--- src/rtl/mem_arb_pkg.sv ---
// Shared types and constants for the two-port memory arbiter and its RAM.
package mem_arb_pkg;

  localparam int DEF_AW = 8;
  localparam int DEF_DW = 8;

  localparam logic REQ_A = 1'b0;
  localparam logic REQ_B = 1'b1;

  typedef enum logic {
    INIT = 1'b0,
    RUN  = 1'b1
  } state_t;

endpackage

--- src/rtl/sp_ram.sv ---
// Single-port synchronous RAM with a registered read port; writes leave rdata untouched.
module sp_ram #(
  parameter int AW = 8,
  parameter int DW = 8
) (
  input  logic          clock,
  input  logic          en,
  input  logic          we,
  input  logic [AW-1:0] addr,
  input  logic [DW-1:0] wdata,
  output logic [DW-1:0] rdata
);

  logic [DW-1:0] mem [0:(2**AW)-1];

  always_ff @(posedge clock) begin
    if (en) begin
      if (we) begin
        mem[addr] <= wdata;
      end else begin
        rdata <= mem[addr];
      end
    end
  end

endmodule

--- src/rtl/mem_arbiter.sv ---
// Two-requester arbiter in front of sp_ram: fills mem[i]=i after reset, then
// serves A/B round-robin. Define ARB_FIXED_PRIO_EN to make A win every tie.
module mem_arbiter
  import mem_arb_pkg::*;
#(
  parameter int AW = DEF_AW,
  parameter int DW = DEF_DW
) (
  input  logic          clock,
  input  logic          rst_n,
  input  logic          a_req,
  input  logic          a_we,
  input  logic [AW-1:0] a_addr,
  input  logic [DW-1:0] a_wdata,
  output logic          a_gnt,
  output logic          a_rvalid,
  output logic [DW-1:0] a_rdata,
  input  logic          b_req,
  input  logic          b_we,
  input  logic [AW-1:0] b_addr,
  input  logic [DW-1:0] b_wdata,
  output logic          b_gnt,
  output logic          b_rvalid,
  output logic [DW-1:0] b_rdata,
  output logic          init_done
);

  state_t        state;
  logic [AW-1:0] init_cnt;
  logic [DW-1:0] init_data;
  logic          run;

  logic          ram_en;
  logic          ram_we;
  logic [AW-1:0] ram_addr;
  logic [DW-1:0] ram_wdata;
  logic [DW-1:0] ram_rdata;

  logic          rd_valid;
  logic          rd_owner;
  logic [DW-1:0] a_hold;
  logic [DW-1:0] b_hold;

  assign run       = (state == RUN);
  assign init_done = run;
  assign init_data = DW'(init_cnt);

  always_ff @(posedge clock or negedge rst_n) begin
    if (!rst_n) begin
      state    <= INIT;
      init_cnt <= '0;
    end else if (state == INIT) begin
      init_cnt <= init_cnt + 1'b1;
      if (init_cnt == {AW{1'b1}}) begin
        state <= RUN;
      end
    end
  end

`ifdef ARB_FIXED_PRIO_EN
  always_comb begin
    a_gnt = run & a_req;
    b_gnt = run & b_req & ~a_req;
  end
`else
  // last names the most recent winner; the other side wins a tie.
  logic last;

  always_comb begin
    a_gnt = run & a_req & (~b_req | (last == REQ_B));
    b_gnt = run & b_req & (~a_req | (last == REQ_A));
  end

  always_ff @(posedge clock or negedge rst_n) begin
    if (!rst_n) begin
      last <= REQ_B;
    end else if (a_gnt) begin
      last <= REQ_A;
    end else if (b_gnt) begin
      last <= REQ_B;
    end
  end
`endif

  always_comb begin
    ram_en    = 1'b0;
    ram_we    = 1'b0;
    ram_addr  = init_cnt;
    ram_wdata = init_data;
    if (state == INIT) begin
      ram_en = 1'b1;
      ram_we = 1'b1;
    end else if (a_gnt) begin
      ram_en    = 1'b1;
      ram_we    = a_we;
      ram_addr  = a_addr;
      ram_wdata = a_wdata;
    end else if (b_gnt) begin
      ram_en    = 1'b1;
      ram_we    = b_we;
      ram_addr  = b_addr;
      ram_wdata = b_wdata;
    end
  end

  sp_ram #(
    .AW(AW),
    .DW(DW)
  ) u_ram (
    .clock(clock),
    .en   (ram_en),
    .we   (ram_we),
    .addr (ram_addr),
    .wdata(ram_wdata),
    .rdata(ram_rdata)
  );

  always_ff @(posedge clock or negedge rst_n) begin
    if (!rst_n) begin
      rd_valid <= 1'b0;
      rd_owner <= REQ_A;
    end else begin
      rd_valid <= (a_gnt & ~a_we) | (b_gnt & ~b_we);
      rd_owner <= b_gnt ? REQ_B : REQ_A;
    end
  end

  // The RAM output is shared, so each side latches its word to hold it between reads.
  always_ff @(posedge clock or negedge rst_n) begin
    if (!rst_n) begin
      a_hold <= '0;
      b_hold <= '0;
    end else begin
      if (a_rvalid) a_hold <= ram_rdata;
      if (b_rvalid) b_hold <= ram_rdata;
    end
  end

  assign a_rvalid = rd_valid & (rd_owner == REQ_A);
  assign b_rvalid = rd_valid & (rd_owner == REQ_B);
  assign a_rdata  = a_rvalid ? ram_rdata : a_hold;
  assign b_rdata  = b_rvalid ? ram_rdata : b_hold;

endmodule

--- config.mk ---
export PLATFORM = ihp-sg13g2
export DESIGN_NAME = mem_arbiter
export DESIGN_NICKNAME = d
export VERILOG_FILES = /design/src/rtl/mem_arb_pkg.sv /design/src/rtl/sp_ram.sv /design/src/rtl/mem_arbiter.sv
export SDC_FILE = /design/constraint.sdc
export NUM_CORES = 2
export LEC_CHECK = 0
export BUFFER_PORTS_ARGS = -buffer_cell sg13g2_buf_2
export CAP_MARGIN = 40
export CORE_MARGIN = 20
export CORE_UTILIZATION = 60
export DETAILED_ROUTE_END_ITERATION = 7
export PLACE_DENSITY = 0.8
export SLEW_MARGIN = 5
export SYNTH_ARGS = -nofsm -noshare
export SYNTH_HDL_FRONTEND = slang
export SYNTH_HIERARCHICAL = 1
export SYNTH_SLANG_ARGS = --single-unit
--- constraint.sdc ---
create_clock -name clock -period 5.9 [get_ports clock]
set_input_delay 0.295 -clock clock [delete_from_list [all_inputs] [get_ports clock]]
set_output_delay 0.295 -clock clock [all_outputs]
set_load 0.02 [all_outputs]
==> impl_metrics.toml <==
[global_routing]
antenna_found_initial = 0
grt_pass1_vias = 64400
grt_use_total_pct = 14.7
grt_pass1_wl_um = 578000
gr-total-overflow = 0
grt_max_degree = 17

[power]
switching_share_pct = 14.1
power.switching_w = 0.00458
clockPowerShare_pct = 40.8
p_per_area_nw_per_um2 = 156
power_frac_seq_pct = 58.6
peakVddDrop_mv = 6.33
p_int_w = 0.0278
p_leak_nw = 7500
combinationalPowerShare_pct = 0.6

[timing]
worst_clock_skew_ps = 29.2
drv_fanout = 1
period_share_pct = 78.3
min_period_ps = 4620
setup-violations-final = 0
slew_headroom_pct = 41.0
fmax_ghz = 0.216
setup_tns_ps = 0
hold_viol_final = 0
rsz0062_at_grt = "no"
tightest_slew_ps = 1480
drv_slew = 0

[die]
taps = 0
die_area_um2 = 350000
core_um2 = 302000
start_util_pct = 60.4
io_pins = 59
rows = 145
die_y_um = 592
die_w_um = 592

[worst_setup_path]
critPathLaunchType = "input pin"
end_kind = "register"
arrival_ps = 4950
setup.worst_path.class = "input pin to register"
critical_path.max_fanout = 8
cp_data_required_time_ps = 6230

[route]
wl_metal2_um = 196000
finalWirelength_um = 411000
dr_wl_metal3_um = 186000
num_vias = 61600
drc_errors = 0
via_per_inst = 6.75
postRouteAntennaNets = 0
metal4_length_um = 25700
wl_per_cell_um = 45.1
dr.first_iter.drc_count = 4314
first_pass_iters = 5

[synth]
yosys_warnings = 4
synth-simple-area-share_pct = 4.28
yosysSeqAreaShare_pct = 55.9
synth_compound_area_share_pct = 1.74
yosysMostFrequentCell = "mux2_1"
synth_ff_type = "dfrbpq_1"
syn_area_um2 = 183000
synth.area.mux_share_pct = 31.1
synth_comb_area_leader = "multiplexers"
ys_seq_elements = 2084
synthTopCellsByArea = "dfrbpq_1, mux2_1, mux4_1, buf_4, buf_8"
synth_top_area_share_pct = 55.9
synth_xor_area_share_pct = 0.0636
synth_area_leader_cell = "dfrbpq_1"
yosys-top-cells-count = "mux2_1, dfrbpq_1, mux4_1"
synth_cells = 6756
syn_avg_cell_area_um2 = 27.0
yosysUniqueCellTypes = 38

[run_status]
violations = "fanout limit"
status = "finished with violations"

[clock_tree]
clk_latency_ps = 470
ctsResizeCount = 0
cts_buffer_depth = 4
path_clk_slew_ps = 30
cts_root_buf = "buf_16"
cts_buffers = 342
cts_max_level = 6
cts.sinks = 2084
cts_tree = "built"

[finish]
diodes = 0
finish.utilization_pct = 68.6
fin_nets = 9147
drive_above_1_share_pct = 5.17
stdcell_count = 9123
syn_to_final_growth_pct = 13.4

[placed_design]
place.gp.congestion = 0.551
dpl.cell_count = 8763
dpl.hpwl_um = 309000
numPortBuffers = 58

[flow_run]
drv_cap = 0

[hold_path]
hold_class = "input pin to register"
## cell type report
cell class / count / area (um2)
flip-flops and latches: 2084 / 102000
multi-input cells: 3806 / 67900
clock inverters: 1 / 10.9
clock buffers: 357 / 16200
inverters: 54 / 299
repair buffers: 765 / 5730
tie cells: 2056 / 14900
fillers: 12100 / 94900
## through the flow
| step | hold slack (ps) | total power, W | setup WS, ps | area (um2) |
|---|---|---|---|---|
| finish | 164 | 0.0324 | 1280 | 207000 |
| global route | 27.8 | 0.0329 | 1140 | 207000 |
| CTS | 17.3 | 0.0323 | 1450 | 207000 |
| detailed placement | 283 | 0.0193 | 1370 | 191000 |
| global placement | 281 | 0.0193 | 1390 | 191000 |
| floorplan | 266 | 0.0193 | 3740 | 197000 |
## kinds of logic (layout without fill, tap and decap cells)
logic type / after synthesis / after routing
compound gates: 293 / 293
buf+inv: 865 / 1177
mux: 2610 / 2610
simple gates: 895 / 895
xor+xnor: 8 / 8
other cells: 1 / 2056
flops: 2084 / 2084
## critical path, stage by stage
cell	delay, ps
dlygate4sd3_1	350
buf_2	100
nor2b_2	140
nor2_2	90
a221oi_1	690
buf_2	350
buf_1	340
buf_1	360
buf_1	400
buf_1	380
mux4_1	360
a22oi_1	290
nand3_1	310
a221oi_1	340
a22oi_1	130
## placed cells by master (no fill, tap or decap), types with 6 or more instances in the layout
master,count
a21o_1,6
a21oi_1,41
a221oi_1,57
a22oi_1,100
and2_1,41
and3_1,9
and4_1,10
buf_1,686
buf_16,357
buf_2,73
dfrbpq_1,2084
inv_1,51
mux2_1,2139
mux4_1,471
nand2_1,291
nand2_2,10
nand2b_1,129
nand3_1,91
nand3b_1,9
nand4_1,61
nor2_1,136
nor2_2,7
nor2b_1,22
nor3_1,32
nor3_2,10
nor4_1,11
nor4_2,6
o21ai_1,89
or2_1,11
tiehi,2056
## state kept, by name, summed over array words and instances, names as in the netlist
| name | flops |
|---|---|
| u_ram/mem | 2048 |
| a_hold | 8 |
| b_hold | 8 |
| init_cnt | 8 |
| u_ram/rdata | 8 |
| init_done | 1 |
| last | 1 |
| rd_owner | 1 |
| rd_valid | 1 |
## path summary, 6_finish.rpt
path                                  start              to  slack, ps  depth (start not counted)
worst max-delay path                  a_req  u_ram/rdata[3]       1280                         15
worst min-delay path                  b_req            last        160                          4
worst max register to register         last  u_ram/rdata[3]       1330                         13
worst min register to register  init_cnt[7]     init_cnt[7]        290                          1
max in group asynchronous             rst_n     init_cnt[5]       4480                          5
min in group asynchronous             rst_n       a_hold[6]        420                          2
## power by group through the flow
stage	clock network, W	logic, W	registers (W)
6_report	0.0132	0.000185	0.0190
3_5_place_dp	0	0.000152	0.0192
3_3_place_gp	0	0.000153	0.0192
2_1_floorplan	0	0.000132	0.0192
5_1_grt	0.0137	0.000217	0.0190
4_1_cts	0.0132	0.000153	0.0190
## metal layers
| layer | share of wire, % | GRT usage [%] | vias up |
|---|---|---|---|
| Metal5 | 0.82 | 0.349 | - |
| Metal4 | 6.2 | 1.36 | 146 |
| Metal3 | 45 | 24.2 | 2320 |
| Metal2 | 48 | 33.6 | 29800 |
| Metal1 | - | - | 29300 |
## timing repair
action / 4_1_cts / 5_1_grt
hold buffers: 2 / 0
hold endpoints to repair: 4 / 0
setup buffers: 0 / 0
Power figures use the tool's default switching activity.
